Note: the PDK is modified. The flow below ran on ASAP7 with modified .lib files, in which the cells' delays, pin capacitances and power were randomly rescaled. The results are therefore not those of the original ASAP7. The other PDK files (.lef, .gds, wire RC) are unchanged.

<file path="src/rtl/poly_fir_stage2.sv">
// poly_fir_stage2: decimate-by-4 low-pass FIR built on one sequential MAC over a circular sample RAM.
// Optional sticky status flags (sat_flag, overrun_flag, status_clr) are enabled by `define POLY_FIR_STAGE2_STATUS_EN.
module poly_fir_stage2 #(
    parameter int DECIMATION_FACTOR = 4,
    parameter int TAP_LEN           = 32,
    parameter int DATA_WIDTH        = 16,
    parameter int COEF_WIDTH        = 16,
    parameter int BUF_LEN           = 64,
    // Triangular-on-pedestal low-pass, coef[i] at bits [i*COEF_WIDTH +: COEF_WIDTH], sum 32768 (unity gain at >>>15)
    parameter logic [TAP_LEN*COEF_WIDTH-1:0] COEFS = {
        16'h0220, 16'h0260, 16'h02A0, 16'h02E0, 16'h0320, 16'h0360, 16'h03A0, 16'h03E0,
        16'h0420, 16'h0460, 16'h04A0, 16'h04E0, 16'h0520, 16'h0560, 16'h05A0, 16'h05E0,
        16'h05E0, 16'h05A0, 16'h0560, 16'h0520, 16'h04E0, 16'h04A0, 16'h0460, 16'h0420,
        16'h03E0, 16'h03A0, 16'h0360, 16'h0320, 16'h02E0, 16'h02A0, 16'h0260, 16'h0220
    }
) (
    input  logic                  clk,
    input  logic                  rst_n,
    input  logic                  din_valid,
    input  logic [DATA_WIDTH-1:0] din,
`ifdef POLY_FIR_STAGE2_STATUS_EN
    input  logic                  status_clr,
    output logic                  sat_flag,
    output logic                  overrun_flag,
`endif
    output logic                  dout_valid,
    output logic [DATA_WIDTH-1:0] dout
);

    localparam int ADDR_W = $clog2(BUF_LEN);
    localparam int TAP_W  = $clog2(TAP_LEN);
    localparam int FILL_W = $clog2(TAP_LEN + 1);
    localparam int PH_W   = (DECIMATION_FACTOR > 1) ? $clog2(DECIMATION_FACTOR) : 1;
    localparam int PROD_W = DATA_WIDTH + COEF_WIDTH;
    localparam int ACC_W  = PROD_W + $clog2(TAP_LEN);
    localparam logic signed [ACC_W-1:0] Y_MAX      = ACC_W'((2 ** (DATA_WIDTH - 1)) - 1);
    localparam logic signed [ACC_W-1:0] Y_MIN      = ~Y_MAX;
    localparam logic signed [ACC_W-1:0] ROUND_BIAS = ACC_W'(2 ** (COEF_WIDTH - 2));

    typedef enum logic [1:0] {IDLE, PRIME, MAC, DONE} state_t;

    state_t                  st, st_next;
    logic [DATA_WIDTH-1:0]   sram [BUF_LEN];
    logic [DATA_WIDTH-1:0]   rd_data;
    logic [ADDR_W-1:0]       wr_ptr, rd_addr;
    logic [PH_W-1:0]         phase_cnt;
    logic [FILL_W-1:0]       fill_cnt, fill_next, fill_cap;
    logic [TAP_W-1:0]        tap;
    logic signed [ACC_W-1:0] acc, prod_ext, rounded, shifted;
    logic signed [DATA_WIDTH-1:0] gated, y;
    logic signed [COEF_WIDTH-1:0] coef;
    logic signed [PROD_W-1:0]     prod;
    logic                    trigger;

    assign trigger   = din_valid && (phase_cnt == PH_W'(DECIMATION_FACTOR - 1));
    assign fill_next = (fill_cnt == FILL_W'(TAP_LEN)) ? fill_cnt : fill_cnt + FILL_W'(1);

    // Sample RAM is never reset; fill_cap masks whatever history predates the last reset.
    always_ff @(posedge clk) begin
        if (din_valid) begin
            sram[wr_ptr] <= din;
        end
        rd_data <= sram[rd_addr];
    end

    always_comb begin
        coef     = COEFS[int'(tap) * COEF_WIDTH +: COEF_WIDTH];
        gated    = (FILL_W'(tap) < fill_cap) ? rd_data : '0;
        prod     = gated * coef;
        prod_ext = {{(ACC_W - PROD_W){prod[PROD_W-1]}}, prod};
        rounded  = acc + ROUND_BIAS;
        shifted  = rounded >>> (COEF_WIDTH - 1);
        if (shifted > Y_MAX) begin
            y = Y_MAX[DATA_WIDTH-1:0];
        end else if (shifted < Y_MIN) begin
            y = Y_MIN[DATA_WIDTH-1:0];
        end else begin
            y = shifted[DATA_WIDTH-1:0];
        end
    end

    always_ff @(posedge clk or negedge rst_n) begin
        if (!rst_n) begin
            st <= IDLE;
        end else begin
            st <= st_next;
        end
    end

    // Triggers outside IDLE fall through unchanged: the running computation always completes.
    always_comb begin
        st_next = st;
        case (st)
            IDLE:    if (trigger) st_next = PRIME;
            PRIME:   st_next = MAC;
            MAC:     if (tap == TAP_W'(TAP_LEN - 1)) st_next = DONE;
            DONE:    st_next = IDLE;
            default: st_next = IDLE;
        endcase
    end

    always_ff @(posedge clk or negedge rst_n) begin
        if (!rst_n) begin
            wr_ptr     <= '0;
            rd_addr    <= '0;
            phase_cnt  <= '0;
            fill_cnt   <= '0;
            fill_cap   <= '0;
            tap        <= '0;
            acc        <= '0;
            dout       <= '0;
            dout_valid <= 1'b0;
        end else begin
            dout_valid <= 1'b0;
            if (din_valid) begin
                wr_ptr    <= (wr_ptr == ADDR_W'(BUF_LEN - 1)) ? '0 : wr_ptr + ADDR_W'(1);
                phase_cnt <= (phase_cnt == PH_W'(DECIMATION_FACTOR - 1)) ? '0 : phase_cnt + PH_W'(1);
                fill_cnt  <= fill_next;
            end
            // The read address walks backwards from the trigger sample, so tap 0 is the newest sample.
            case (st)
                IDLE: begin
                    if (trigger) begin
                        rd_addr  <= wr_ptr;
                        tap      <= '0;
                        acc      <= '0;
                        fill_cap <= fill_next;
                    end
                end
                PRIME: begin
                    rd_addr <= (rd_addr == '0) ? ADDR_W'(BUF_LEN - 1) : rd_addr - ADDR_W'(1);
                end
                MAC: begin
                    acc     <= acc + prod_ext;
                    tap     <= tap + TAP_W'(1);
                    rd_addr <= (rd_addr == '0) ? ADDR_W'(BUF_LEN - 1) : rd_addr - ADDR_W'(1);
                end
                DONE: begin
                    dout       <= y;
                    dout_valid <= 1'b1;
                end
                default: ;
            endcase
        end
    end

`ifdef POLY_FIR_STAGE2_STATUS_EN
    // Sticky flags: a set event in the same cycle as status_clr keeps the flag high.
    always_ff @(posedge clk or negedge rst_n) begin
        if (!rst_n) begin
            sat_flag     <= 1'b0;
            overrun_flag <= 1'b0;
        end else begin
            if (st == DONE && (shifted > Y_MAX || shifted < Y_MIN)) begin
                sat_flag <= 1'b1;
            end else if (status_clr) begin
                sat_flag <= 1'b0;
            end
            if (trigger && st != IDLE) begin
                overrun_flag <= 1'b1;
            end else if (status_clr) begin
                overrun_flag <= 1'b0;
            end
        end
    end
`endif

endmodule

</file>
<file path="config.mk">
export PLATFORM = asap7
export DESIGN_NAME = poly_fir_stage2
export DESIGN_NICKNAME = d
export VERILOG_FILES = /design/src/rtl/poly_fir_stage2.sv
export SDC_FILE = /design/constraint.sdc
export NUM_CORES = 2
export LEC_CHECK = 0
export BUFFER_PORTS_ARGS = -buffer_cell BUFx2_ASAP7_75t_R
export CORE_ASPECT_RATIO = 0.75
export CORE_MARGIN = 1.2
export CORE_UTILIZATION = 33
export CORNER = TC
export CTS_CLUSTER_SIZE = 8
export DETAILED_ROUTE_END_ITERATION = 16
export PLACE_DENSITY = 0.6
export SYNTH_ARGS = -nofsm -noshare
export SYNTH_HDL_FRONTEND = slang
export SYNTH_SLANG_ARGS = --single-unit
export TC_NLDM_LIB_FILES = /design/modified/asap7sc7p5t_AO_RVT_TT_nldm_211120.lib /design/modified/asap7sc7p5t_INVBUF_RVT_TT_nldm_220122.lib /design/modified/asap7sc7p5t_OA_RVT_TT_nldm_211120.lib /design/modified/asap7sc7p5t_SIMPLE_RVT_TT_nldm_211120.lib /design/modified/asap7sc7p5t_SEQ_RVT_TT_nldm_220123.lib
</file>
<file path="constraint.sdc">
# times in ps, capacitances in fF
create_clock -name clk -period 700 [get_ports clk]
set_clock_uncertainty 20 [all_clocks]
set_input_delay 70 -clock clk [delete_from_list [all_inputs] [get_ports clk]]
set_output_delay 70 -clock clk [all_outputs]
set_load 1 [all_outputs]
</file>
<file path="asap7_excerpts/config.mk">
# Some lines of asap7/config.mk
# A value set with ?= is a default, which the design's own settings replace.
export DONT_USE_CELLS          = *x1p*_ASAP7* *xp*_ASAP7*
export DONT_USE_CELLS          += SDF* ICG*
export PLACE_DENSITY ?= 0.60
export MIN_ROUTING_LAYER       ?= M2
export MIN_CLK_ROUTING_LAYER   ?= M4
export MAX_ROUTING_LAYER       ?= M7
</file>
<file path="asap7_excerpts/tech.lef">
# Some lines of asap7/lef/asap7_tech_1x_201209.lef
LAYER M2
  TYPE ROUTING ;
  DIRECTION HORIZONTAL ;
  WIDTH 0.018 ;
  PITCH 0.045 0.036 ;
END M2
LAYER M3
  TYPE ROUTING ;
  DIRECTION VERTICAL ;
  PITCH 0.036 ;
  WIDTH 0.018 ;
END M3
LAYER M4
  TYPE ROUTING ;
  DIRECTION HORIZONTAL ;
  PITCH 0.048 ;
  WIDTH 0.024 ;
END M4
LAYER M5
  TYPE ROUTING ;
  DIRECTION VERTICAL ;
  PITCH 0.048 ;
  WIDTH 0.024 ;
END M5
LAYER M6
  TYPE ROUTING ;
  DIRECTION HORIZONTAL ;
  PITCH 0.064 ;
  WIDTH 0.032 ;
END M6
LAYER M7
  TYPE ROUTING ;
  DIRECTION VERTICAL ;
  PITCH 0.064 ;
  WIDTH 0.032 ;
  TYPE ROUTING ;
  DIRECTION VERTICAL ;
END M7
# Some lines of asap7/lef/asap7sc7p5t_28_R_1x_220121a.lef
SITE asap7sc7p5t
  CLASS CORE ;
  SIZE 0.054 BY 0.270 ;
END asap7sc7p5t
</file>
<file path="asap7_excerpts/setRC.tcl">
# Some lines of asap7/setRC.tcl
# kohm/um and fF/um, for estimates until the routed wires are extracted.
set_layer_rc -layer M2 -resistance 4.62311E-02 -capacitance 1.84542E-01
set_layer_rc -layer M3 -resistance 3.63251E-02 -capacitance 1.53955E-01
set_layer_rc -layer M4 -resistance 2.03083E-02 -capacitance 1.89434E-01
set_layer_rc -layer M5 -resistance 1.93005E-02 -capacitance 1.71593E-01
set_layer_rc -layer M6 -resistance 1.18619E-02 -capacitance 1.76146E-01
set_layer_rc -layer M7 -resistance 1.25311E-02 -capacitance 1.47030E-01
set_wire_rc -signal -resistance 3.23151E-02 -capacitance 1.73323E-01
set_wire_rc -clock -resistance 5.13971E-02 -capacitance 1.44549E-01
</file>
<file path="asap7_excerpts/modified/cells.lib">
/* modified .lib (not the original values) */
/* An excerpt, not the whole library; the values are the modified ones that the flow read. It holds,
   for a selection of cell families, the type with the most instances after synthesis. It also
   covers part of the worst setup path after layout. Some of that path's arcs have their delay
   table, with only the index points near the path's slews and loads. Of an arc's conditions, only
   those that set its delay on the path are kept. Further tables are examples, with their first few
   index points only. Units and nominal conditions, the same in each file, are given once. Other
   cells, attributes and tables are omitted. */
/* /design/modified/asap7sc7p5t_AO_RVT_TT_nldm_211120.lib (modified) */
library (asap7sc7p5t_AO_RVT_TT_nldm_211120) {
  delay_model : table_lookup;
  capacitive_load_unit (1,ff);
  leakage_power_unit : "1pW";
  time_unit : "1ps";
  voltage_unit : "1V";
  input_threshold_pct_fall : 50;
  input_threshold_pct_rise : 50;
  nom_voltage : 0.7;
  output_threshold_pct_fall : 50;
  output_threshold_pct_rise : 50;
  slew_lower_threshold_pct_fall : 10;
  slew_lower_threshold_pct_rise : 10;
  slew_upper_threshold_pct_fall : 90;
  slew_upper_threshold_pct_rise : 90;
  lu_table_template (delay_template_7x7_x1) {
    variable_1 : input_net_transition;
    variable_2 : total_output_net_capacitance;
  }
  power_lut_template (power_template_7x7_x1) {
    variable_1 : input_transition_time;
    variable_2 : total_output_net_capacitance;
  }
  cell (AO21x1_ASAP7_75t_R) {
    area : 0.08748;
    leakage_power () {
      value : 80.0798;
    }
    pin (Y) {
      direction : output;
      function : "(A1 * A2) + (B)";
      timing () {
        related_pin : "B";
        timing_sense : positive_unate;
        timing_type : combinational;
        when : "(!A1 * A2)";
        cell_rise (delay_template_7x7_x1) {
          index_1 ("5, 10, 20");
          index_2 ("0.72, 1.44");
          values ( \
            "8.38835, 10.27", \
            "9.46391, 11.3492", \
            "11.2746, 13.1657" \
          );
        }
      }
      internal_power () {
        related_pin : "B";
        when : "(!A1 * !A2)";
        rise_power (power_template_7x7_x1) {
          index_1 ("5, 10, 20");
          index_2 ("0.72, 1.44");
          values ( \
            "0.157672, 0.163997", \
            "0.151183, 0.15715", \
            "0.144824, 0.149853" \
          );
        }
      }
    }
    pin (A1) {
      direction : input;
      capacitance : 0.505983;
      rise_capacitance : 0.505983;
      fall_capacitance : 0.498206;
    }
    pin (A2) {
      direction : input;
      capacitance : 0.518718;
      rise_capacitance : 0.518718;
      fall_capacitance : 0.518345;
    }
    pin (B) {
      direction : input;
      capacitance : 0.519371;
      rise_capacitance : 0.513704;
      fall_capacitance : 0.519371;
    }
  }
}
/* /design/modified/asap7sc7p5t_INVBUF_RVT_TT_nldm_220122.lib (modified) */
library (asap7sc7p5t_INVBUF_RVT_TT_nldm_211120) {
  lu_table_template (delay_template_7x7_x1) {
    variable_1 : input_net_transition;
    variable_2 : total_output_net_capacitance;
  }
  cell (BUFx2_ASAP7_75t_R) {
    area : 0.0729;
    leakage_power () {
      value : 84.5841;
    }
    pin (Y) {
      direction : output;
      function : "A";
      timing () {
        related_pin : "A";
        timing_sense : positive_unate;
        timing_type : combinational;
        cell_rise (delay_template_7x7_x1) {
          index_1 ("5, 10");
          index_2 ("1.44, 2.88");
          values ( \
            "11.1404, 13.3216", \
            "12.3098, 14.4451" \
          );
        }
      }
    }
    pin (A) {
      direction : input;
      capacitance : 0.464823;
      rise_capacitance : 0.464823;
      fall_capacitance : 0.46478;
    }
  }
  cell (INVx1_ASAP7_75t_R) {
    area : 0.04374;
    leakage_power () {
      value : 27.6258;
    }
    pin (Y) {
      direction : output;
      function : "!A";
      timing () {
        related_pin : "A";
        timing_sense : negative_unate;
        timing_type : combinational;
        cell_rise (delay_template_7x7_x1) {
          index_1 ("5, 10, 20, 40, 80");
          index_2 ("0.72, 1.44, 2.88");
          values ( \
            "4.97315, 7.0857, 11.2144", \
            "6.26354, 8.36345, 12.4653", \
            "8.3471, 10.9934, 15.2385", \
            "11.2967, 14.903, 20.33", \
            "15.1803, 20.2488, 27.8933" \
          );
        }
      }
    }
    pin (A) {
      direction : input;
      capacitance : 0.712917;
      rise_capacitance : 0.712917;
      fall_capacitance : 0.712594;
    }
  }
}
/* /design/modified/asap7sc7p5t_OA_RVT_TT_nldm_211120.lib (modified) */
library (asap7sc7p5t_OA_RVT_TT_nldm_211120) {
  lu_table_template (delay_template_7x7_x1) {
    variable_1 : input_net_transition;
    variable_2 : total_output_net_capacitance;
  }
  cell (OA211x2_ASAP7_75t_R) {
    area : 0.11664;
    leakage_power () {
      value : 148.939;
    }
    pin (Y) {
      direction : output;
      function : "(A1 * B * C) + (A2 * B * C)";
      timing () {
        related_pin : "A1";
        timing_sense : positive_unate;
        timing_type : combinational;
        cell_fall (delay_template_7x7_x1) {
          index_1 ("5, 10, 20");
          index_2 ("1.44, 2.88, 5.76");
          values ( \
            "16.4808, 18.5408, 21.8557", \
            "17.1099, 19.1545, 22.4592", \
            "18.3281, 20.3835, 23.7" \
          );
        }
      }
    }
    pin (A1) {
      direction : input;
      capacitance : 0.434402;
      rise_capacitance : 0.429979;
      fall_capacitance : 0.434402;
    }
    pin (A2) {
      direction : input;
      capacitance : 0.460048;
      rise_capacitance : 0.459819;
      fall_capacitance : 0.460048;
    }
    pin (B) {
      direction : input;
      capacitance : 0.350493;
      rise_capacitance : 0.350493;
      fall_capacitance : 0.344919;
    }
    pin (C) {
      direction : input;
      capacitance : 0.359964;
      rise_capacitance : 0.359964;
      fall_capacitance : 0.352312;
    }
  }
}
/* /design/modified/asap7sc7p5t_SIMPLE_RVT_TT_nldm_211120.lib (modified) */
library (asap7sc7p5t_SIMPLE_RVT_TT_nldm_211120) {
  lu_table_template (delay_template_7x7_x1) {
    variable_1 : input_net_transition;
    variable_2 : total_output_net_capacitance;
  }
  power_lut_template (power_template_7x7_x1) {
    variable_1 : input_transition_time;
    variable_2 : total_output_net_capacitance;
  }
  cell (AND2x2_ASAP7_75t_R) {
    area : 0.08748;
    leakage_power () {
      value : 94.3652;
    }
    pin (Y) {
      direction : output;
      function : "(A * B)";
    }
    pin (A) {
      direction : input;
      capacitance : 0.497826;
      rise_capacitance : 0.497826;
      fall_capacitance : 0.484206;
    }
    pin (B) {
      direction : input;
      capacitance : 0.542112;
      rise_capacitance : 0.541806;
      fall_capacitance : 0.542112;
    }
  }
  cell (AND3x1_ASAP7_75t_R) {
    area : 0.08748;
    pin (Y) {
      direction : output;
      function : "(A * B * C)";
      timing () {
        related_pin : "A";
        timing_sense : positive_unate;
        timing_type : combinational;
        cell_rise (delay_template_7x7_x1) {
          index_1 ("10, 20");
          index_2 ("5.76, 11.52");
          values ( \
            "26.2531, 39.5082", \
            "27.874, 41.1494" \
          );
        }
      }
    }
    pin (A) {
      direction : input;
      capacitance : 0.607448;
      rise_capacitance : 0.606775;
      fall_capacitance : 0.607448;
    }
    pin (B) {
      direction : input;
      capacitance : 0.569605;
      rise_capacitance : 0.569605;
      fall_capacitance : 0.557334;
    }
    pin (C) {
      direction : input;
      capacitance : 0.568859;
      rise_capacitance : 0.568859;
      fall_capacitance : 0.555455;
    }
  }
  cell (FAx1_ASAP7_75t_R) {
    area : 0.20412;
    leakage_power () {
      value : 197.336;
    }
    pin (CON) {
      direction : output;
      function : "(!A * !B) + (!A * !CI) + (!B * !CI)";
    }
    pin (SN) {
      direction : output;
      function : "(A * B * !CI) + (A * !B * CI) + (!A * B * CI) + (!A * !B * !CI)";
      timing () {
        related_pin : "A";
        timing_sense : positive_unate;
        timing_type : combinational;
        when : "(!B * CI)";
        cell_rise (delay_template_7x7_x1) {
          index_1 ("10, 20");
          index_2 ("1.44, 2.88, 5.76");
          values ( \
            "29.567, 44.8852, 75.4026", \
            "31.031, 46.4132, 76.9884" \
          );
        }
      }
    }
    pin (A) {
      direction : input;
      capacitance : 1.6808;
      rise_capacitance : 1.67743;
      fall_capacitance : 1.6808;
    }
    pin (B) {
      direction : input;
      capacitance : 1.83697;
      rise_capacitance : 1.83619;
      fall_capacitance : 1.83697;
    }
    pin (CI) {
      direction : input;
      capacitance : 1.3749;
      rise_capacitance : 1.37292;
      fall_capacitance : 1.3749;
    }
  }
  cell (NAND2x1_ASAP7_75t_R) {
    area : 0.08748;
    leakage_power () {
      value : 63.8648;
    }
    pin (Y) {
      direction : output;
      function : "(!A) + (!B)";
      timing () {
        related_pin : "A";
        timing_sense : negative_unate;
        timing_type : combinational;
        cell_rise (delay_template_7x7_x1) {
          index_1 ("5, 10, 20");
          index_2 ("0.72, 1.44");
          values ( \
            "8.09414, 10.4062", \
            "9.43215, 11.8201", \
            "12.2855, 14.6285" \
          );
        }
      }
    }
    pin (A) {
      direction : input;
      capacitance : 1.109;
      rise_capacitance : 1.109;
      fall_capacitance : 1.06845;
    }
    pin (B) {
      direction : input;
      capacitance : 1.10917;
      rise_capacitance : 1.1075;
      fall_capacitance : 1.10917;
    }
  }
  cell (NOR2x1_ASAP7_75t_R) {
    area : 0.08748;
    leakage_power () {
      value : 43.4933;
    }
    pin (Y) {
      direction : output;
      function : "(!A * !B)";
      timing () {
        related_pin : "A";
        timing_sense : negative_unate;
        timing_type : combinational;
        cell_fall (delay_template_7x7_x1) {
          index_1 ("10, 20, 40");
          index_2 ("1.44, 2.88");
          values ( \
            "8.02857, 10.9833", \
            "10.1846, 13.2043", \
            "13.6337, 17.4003" \
          );
        }
      }
      internal_power () {
        related_pin : "B";
        rise_power (power_template_7x7_x1) {
          index_1 ("5, 10, 20");
          index_2 ("0.72, 1.44");
          values ( \
            "0.371772, 0.379058", \
            "0.359985, 0.371197", \
            "0.351893, 0.357866" \
          );
        }
      }
    }
    pin (A) {
      direction : input;
      capacitance : 0.961306;
      rise_capacitance : 0.925193;
      fall_capacitance : 0.961306;
    }
    pin (B) {
      direction : input;
      capacitance : 0.976493;
      rise_capacitance : 0.976493;
      fall_capacitance : 0.974122;
    }
  }
  cell (OR2x2_ASAP7_75t_R) {
    area : 0.08748;
    leakage_power () {
      value : 127.658;
    }
    pin (Y) {
      direction : output;
      function : "(A) + (B)";
    }
    pin (A) {
      direction : input;
      capacitance : 0.481381;
      rise_capacitance : 0.470685;
      fall_capacitance : 0.481381;
    }
    pin (B) {
      direction : input;
      capacitance : 0.494726;
      rise_capacitance : 0.494726;
      fall_capacitance : 0.493581;
    }
  }
  cell (OR3x1_ASAP7_75t_R) {
    area : 0.08748;
    pin (Y) {
      direction : output;
      function : "(A) + (B) + (C)";
      timing () {
        related_pin : "C";
        timing_sense : positive_unate;
        timing_type : combinational;
        cell_fall (delay_template_7x7_x1) {
          index_1 ("5, 10");
          index_2 ("0.72, 1.44");
          values ( \
            "15.9375, 17.9753", \
            "16.5722, 18.6224" \
          );
        }
      }
    }
    pin (A) {
      direction : input;
      capacitance : 0.561934;
      rise_capacitance : 0.561934;
      fall_capacitance : 0.559941;
    }
    pin (B) {
      direction : input;
      capacitance : 0.525409;
      rise_capacitance : 0.514656;
      fall_capacitance : 0.525409;
    }
    pin (C) {
      direction : input;
      capacitance : 0.525681;
      rise_capacitance : 0.513924;
      fall_capacitance : 0.525681;
    }
  }
  cell (TIEHIx1_ASAP7_75t_R) {
    area : 0.04374;
    leakage_power () {
      value : 0.534868;
    }
    pin (H) {
      direction : output;
      function : "1";
    }
  }
  cell (XNOR2x2_ASAP7_75t_R) {
    area : 0.16038;
    leakage_power () {
      value : 198.691;
    }
    pin (Y) {
      direction : output;
      function : "(A * B) + (!A * !B)";
      timing () {
        related_pin : "B";
        timing_sense : negative_unate;
        timing_type : combinational;
        when : "!A";
        cell_fall (delay_template_7x7_x1) {
          index_1 ("5, 10, 20, 40, 80");
          index_2 ("1.44, 2.88, 5.76");
          values ( \
            "22.8668, 25.3151, 29.2958", \
            "23.8608, 26.2865, 30.2707", \
            "25.6196, 28.0616, 32.0405", \
            "28.2484, 30.6872, 34.6629", \
            "32.02, 34.4412, 38.4047" \
          );
        }
      }
    }
    pin (A) {
      direction : input;
      capacitance : 1.13801;
      rise_capacitance : 1.13302;
      fall_capacitance : 1.13801;
    }
    pin (B) {
      direction : input;
      capacitance : 1.10021;
      rise_capacitance : 1.10021;
      fall_capacitance : 0.977851;
    }
  }
}
/* /design/modified/asap7sc7p5t_SEQ_RVT_TT_nldm_220123.lib (modified) */
library (asap7sc7p5t_SEQ_RVT_TT_nldm_220123) {
  lu_table_template (delay_template_7x7) {
    variable_1 : input_net_transition;
    variable_2 : total_output_net_capacitance;
  }
  power_lut_template (passive_power_template_7x1) {
    variable_1 : input_transition_time;
  }
  cell (DFFASRHQNx1_ASAP7_75t_R) {
    area : 0.37908;
    pin (QN) {
      direction : output;
      function : "IQN";
      timing () {
        related_pin : "CLK";
        timing_sense : non_unate;
        timing_type : rising_edge;
        cell_fall (delay_template_7x7) {
          index_1 ("5, 10, 20");
          index_2 ("5.76, 11.52");
          values ( \
            "41.9356, 53.1752", \
            "42.8347, 54.0769", \
            "44.5836, 55.8267" \
          );
        }
      }
    }
    pin (CLK) {
      direction : input;
      capacitance : 0.573995;
      rise_capacitance : 0.573995;
      fall_capacitance : 0.571759;
    }
    pin (D) {
      direction : input;
      capacitance : 0.696482;
      rise_capacitance : 0.696482;
      fall_capacitance : 0.692856;
    }
    pin (RESETN) {
      direction : input;
      capacitance : 0.91734;
      rise_capacitance : 0.91734;
      fall_capacitance : 0.914282;
    }
    pin (SETN) {
      direction : input;
      capacitance : 1.33852;
      rise_capacitance : 1.33578;
      fall_capacitance : 1.33852;
    }
    ff (IQN,IQNN) {
      clear : "!SETN";
      clocked_on : "CLK";
      next_state : "!D";
      preset : "!RESETN";
    }
  }
  cell (DFFHQNx1_ASAP7_75t_R) {
    area : 0.2916;
    leakage_power () {
      value : 124.058;
    }
    pin (QN) {
      direction : output;
      function : "IQN";
    }
    pin (CLK) {
      direction : input;
      capacitance : 0.588673;
      rise_capacitance : 0.588339;
      fall_capacitance : 0.588673;
      internal_power () {
        when : "(!D * !QN)";
        fall_power (passive_power_template_7x1) {
          index_1 ("5, 10");
          values ( \
            "0.803372, 0.798567" \
          );
        }
      }
    }
    pin (D) {
      direction : input;
      capacitance : 0.692939;
      rise_capacitance : 0.692939;
      fall_capacitance : 0.689075;
    }
    ff (IQN,IQNN) {
      clocked_on : "CLK";
      next_state : "!D";
    }
  }
}
</file>
(results with the modified .lib)
---- The excerpt's cells in the synthesized netlist ----
cells by type
  cell type                      count  area (um^2)
  AO21x1                         1826   159.738
  NOR2x1                         1132   99.027
  DFFHQNx1                       1040   303.264
  BUFx2                          630    45.927
  AND2x2                         474    41.466
  OA211x2                        266    31.026
  OR2x2                          179    15.659
  INVx1                          147    6.430
  OR3x1                          122    10.673
  XNOR2x2                        102    16.359
  AND3x1                         99     8.661
  DFFASRHQNx1                    82     31.085
  FAx1                           77     15.717
  NAND2x1                        60     5.249
  TIEHIx1                        1      0.044
  types not in the excerpt (26)  302    39.016
  total                          6539   829.340

---- Slew, load and delay along the final worst setup path ----
With extracted wires. A load is pins plus wire; the timer also models wire resistance, so a delay can differ from the table's value at that load.
launch
  path type ............................... flip-flop to flip-flop
  launch clock arrival .................... 70.0 ps
arcs
  cell type      pins       edges         wire delay to the input (ps)  input transition (ps)  fanout  load capacitance (fF)  arc delay (ps)  output arrival (ps)
  DFFASRHQNx1    CLK to QN  rise to fall  0.0                           7.2                    11      11.05                  51.9            121.9
  INVx1          A to Y     fall to rise  0.2                           49.7                   2       1.13                   14.5            136.5
  AND3x1         A to Y     rise to rise  0.0                           16.3                   12      8.86                   33.2            169.8
  NOR2x1         B to Y     rise to fall  0.8                           50.9                   2       1.57                   13.6            184.2
  OAI21x1        B to Y     fall to rise  0.1                           14.3                   17      16.09                  19.1            203.5
  NOR2x1         B to Y     rise to fall  0.8                           80.1                   2       2.73                   21.1            225.4
  INVx1          A to Y     fall to rise  0.1                           23.3                   1       1.77                   12.6            238.0
  FAx1           A to SN    rise to rise  0.1                           15.5                   2       2.54                   41.6            279.8
  XNOR2x2        B to Y     rise to fall  0.3                           49.1                   2       1.12                   28.6            308.7
  OR3x1          C to Y     fall to fall  0.0                           7.5                    1       0.74                   16.3            325.0
  INVx1          A to Y     fall to rise  0.0                           7.3                    2       2.75                   11.3            336.4
  NOR2x1         A to Y     rise to fall  0.2                           19.8                   1       1.97                   11.2            347.7
  (+7 left out)  --         --            --                            --                     --      --                     --              --
  OA31x2         A3 to Y    fall to fall  0.1                           6.8                    2       1.93                   13.0            524.7
  OA211x2        A1 to Y    fall to fall  0.3                           8.2                    1       0.41                   15.4            540.5
  OA211x2        C to Y     fall to fall  0.0                           6.2                    2       1.83                   19.9            560.4
  OR3x1          C to Y     fall to fall  0.2                           8.9                    2       1.37                   18.2            578.9
  AO21x1         B to Y     fall to fall  0.1                           9.4                    5       2.97                   18.5            597.5
  AO32x1         B2 to Y    fall to fall  0.2                           15.4                   1       0.73                   19.4            617.1
  AND3x1         A to Y     fall to fall  0.1                           7.2                    3       3.30                   13.4            630.6
  OAI21x1        A1 to Y    fall to rise  0.4                           15.4                   1       0.91                   7.4             638.5
  AO31x2         B to Y     rise to rise  0.1                           8.8                    2       1.82                   15.4            653.9
  AO21x1         B to Y     rise to rise  0.2                           9.3                    1       1.22                   10.6            664.7
  XNOR2x2        B to Y     rise to fall  0.1                           9.3                    1       0.91                   22.8            687.6
  OAI22x1        B1 to Y    fall to rise  0.0                           6.7                    1       0.89                   6.9             694.6
end of the path
  arrival ................................. 694.6 ps
  data required time ...................... 738.4 ps
  path slack .............................. 43.8 ps

(results with the modified .lib)
==> impl_results.md <==
- Outcome: finished clean
- Main synth FF type: DFFHQNx1
- Starting density of the core: roughly a third
- Yosys cell types: slightly above 40
- Max Slew Vio Count: 0
- Worst path slowest cell: FAx1
- Highest net fanout along the worst path: 17
- Fin area: approximately 880 µm²
- Die width: about 60 µm
- # IOs: 36
- Setup crit end kind: flop
- Num rows: 160
- Core area: between 2000 and 2500 µm²
- M3 wire length: 8650 µm
- Asr flop ratio synth: between 7 and 8%
- R2r endpoint: acc[34]
- Post-DP HPWL: roughly 11000 µm
- Hold Slack: 9.42 ps
- Final WS setup: roughly 44 ps
- Antenna viol nets, final: 0
- Final worst-path cycle share: a little over nine tenths
- First-pass GRT wire length: 28800 µm
- Root Driver: BUFx16f
- Post-CTS Setup Bufs: 0
- R2R setup slack: 44 ps
- Slew Limit Headroom: around an eighth
- TritonCTS buffer count: 166
- Max incr delay on CP: approximately 65 ps
- Fin nets: 6321
- Share of cells above drive strength 1: between 20% and 30%
- Syn Area/Cell: approximately 0.13 µm²
- DRC: 0
- Setup_tns: 0 ps
- Final Hold Fails: 0
- M2 wire length: around 8600 µm
- Min-Delay Path Class: flop to flop
- RSZ-0062 raised after global routing: false
- Placement Setup Slack: ~40 ps
- Cells after Synth: approximately 6500
- CTS Hold Bufs: 3
- Min cycle time layout: about 660 ps
- Vias/cell: 8.34
- Vias in the first global route: roughly 49000
- Wire length per cell: just under 3 µm
- Setup crit start kind: flop
- Worst-Skew Late Latency: just under 80 ps
- Fillers: approximately 11000
- Routability congestion estimate: around 0.56
- Post-synthesis sequential area ratio: between 40% and 50%
- Worst Path Required: approximately 740 ps
- Detailed Route WL: between 15000 and 20000 µm
- GRT Residual Overflow: 0
- Via Count: approximately 56000
- Worst-path clk slew: around 7.5 ps
- Final setup violation count: 0
- Die area: between 2000 and 3000 µm²
- Worst Setup Path Type: flop to flop
- Worst Path Buf+Inv: 5
- #FFs+latches synth: 1122
- 1st-iter DRT viols: between 1000 and 1500
- Clk buf depth: 4
- Post_cts resized: 0
- Most frequent CP cell: INVx1
- Critical Path End: acc[34]
- Largest net degree at the start of global routing: 161
- Port bufs: 35
- Max Freq: 1.52 GHz
- CP Launch Point: tap[4]
- GRT Overall Usage: 8.15%
- Clock Sinks: 1122
- DP Area: just over 800 µm²
- RR Startpoint: tap[4]
- CP Depth: 29
- Number of cells on the worst reg-to-reg path: 29
- CTS tree: done
- Die H: approximately 46 µm
- Slew @ Worst Pin: 279 ps
- WL M4: roughly 1800 µm
- Layout area overhead: 6.06%
- Maximum capacitance violations: 0
- Syn. warnings: 1
- Ant diodes: 0
- Total iterations of the first detailed-routing run: 5
- Cell area after synthesis: ~830 µm²
- Crit path DAT: a little under 700 ps
- Cell family with most CP delay: compound AO/OA/AOI/OAI gates
- CTS H-tree depth: 4
cells in the final DEF, fill, tap and decap left out, types with 55 or more instances in the layout:
cell type and count:
FAx1 77, NOR2x1 1132, OA21x2 67, DFFHQNx1 1040, XOR2x2 55, TIEHIx1 82
OR2x2 179, BUFx24 149, OR3x1 122, DFFASRHQNx1 82, INVx1 143, AO21x1 1826
AND2x2 474, AND3x1 99, XNOR2x2 102, NAND2x1 60, OA211x2 266
logic make-up (layout without fill, tap and decap cells):
logic type	count (synthesis)	in the layout	synth area share (%)
buffers and inverters	783	407	6.41
adder cells (fa/ha/maj)	93	93	2.15
AND/OR/NAND/NOR	2116	2116	22.4
AO/OA/AOI/OAI	2267	2267	25.6
flip-flops	1122	1122	40.3
XOR/XNOR	157	157	3.04
other	1	82	0.00527
sequential cells by signal, indices dropped and copies added, names as in the netlist:
register	cells
sram	1024
wr_ptr	6
fill_cnt	6
dout	16
acc	32
fill_cap	6
dout_valid	1
st	2
phase_cnt	2
tap	5
rd_addr	6
rd_data	16
how the worst min path moves through the flow:
stage | slack [ps] | cells past startpoint | to | start
2_1_floorplan | 8 | 1 | dout[11] | dout[11]
3_3_place_gp | 10 | 1 | dout[11] | dout[11]
3_5_place_dp | 10 | 1 | dout[3] | dout[3]
4_1_cts | 0.8 | 3 | sram[30][3] | din[3]
5_1_grt | 10 | 1 | dout[3] | dout[3]
6_report | 9 | 1 | dout[3] | dout[3]
per-stage QoR:
| stage | util [%] | cells |
|---|---|---|
| 3_5_place_dp | 32.3 | 6536 |
| 3_3_place_gp | 32.3 | 6536 |
| 6_report | 35.2 | 6726 |
| 2_1_floorplan | - | 6620 |
| 5_1_grt | 35.2 | 6726 |
| 4_1_cts | 35.2 | 6726 |
routing by layer:
| metal | vias up | global-route usage (%) | part of all wire [%] |
|---|---|---|---|
| M2 | 31700 | 21.5 | 44 |
| M3 | 3086 | 15.3 | 45 |
| M7 | - | 0 | 0 |
| M5 | 0 | 1.10 | 1.8 |
| M4 | 320 | 1.99 | 9.4 |
| M1 | 20900 | - | - |
| M6 | 0 | 0 | 0 |
area by class of cell:
cell class | count | area (µm²) | share of cell area (%)
multi-input cells | 4633 | 442 | 50.2
flip-flops and latches | 1122 | 334 | 38.0
clock buffers | 182 | 71.8 | 8.16
well taps | 482 | 14.1 | 1.60
inverters | 147 | 6.55 | 0.744
repair buffers | 73 | 6.47 | 0.736
tie cells | 82 | 3.59 | 0.408
clock inverters | 5 | 1.04 | 0.118
worst register-to-register path: cells and delay by family (launching register included):
kind	cells	stage delay (ps)
AOI/OAI and AO/OA	11	171
adders and majority gates	4	161
and+or+nand+nor	7	129
buffers and inverters	5	60
DFF	1	52
xor gates and xnor gates	2	52
Yosys cell counts, types with 3 or more instances:
cell type	count	share of area, %
OR5x1	5	0.070
XNOR2x2	102	2.0
OA22x2	7	0.12
OA211x2	266	3.7
DFFHQNx1	1040	37
FAx1	77	1.9
INVx1	147	0.78
AND2x2	474	5.0
DFFASRHQNx1	82	3.7
NAND2x1	60	0.63
OR3x1	122	1.3
OR2x2	179	1.9
OAI22x1	24	0.42
XOR2x2	55	1.1
AO22x1	6	0.095
OAI21x1	33	0.46
AOI22x1	6	0.11
MAJx2	16	0.25
BUFx2	630	5.5
OR4x1	12	0.15
AND3x1	99	1.0
AND4x1	29	0.36
AO221x1	4	0.070
AO31x2	4	0.11
AOI21x1	7	0.098
AO21x1	1826	19
OA21x2	67	0.82
NOR2x1	1132	12
AO211x2	3	0.084
AO32x1	9	0.13
Power is left out: the tool's default activity adds up to more than one toggle a clock period on the data nets, which glitch-free logic cannot reach.
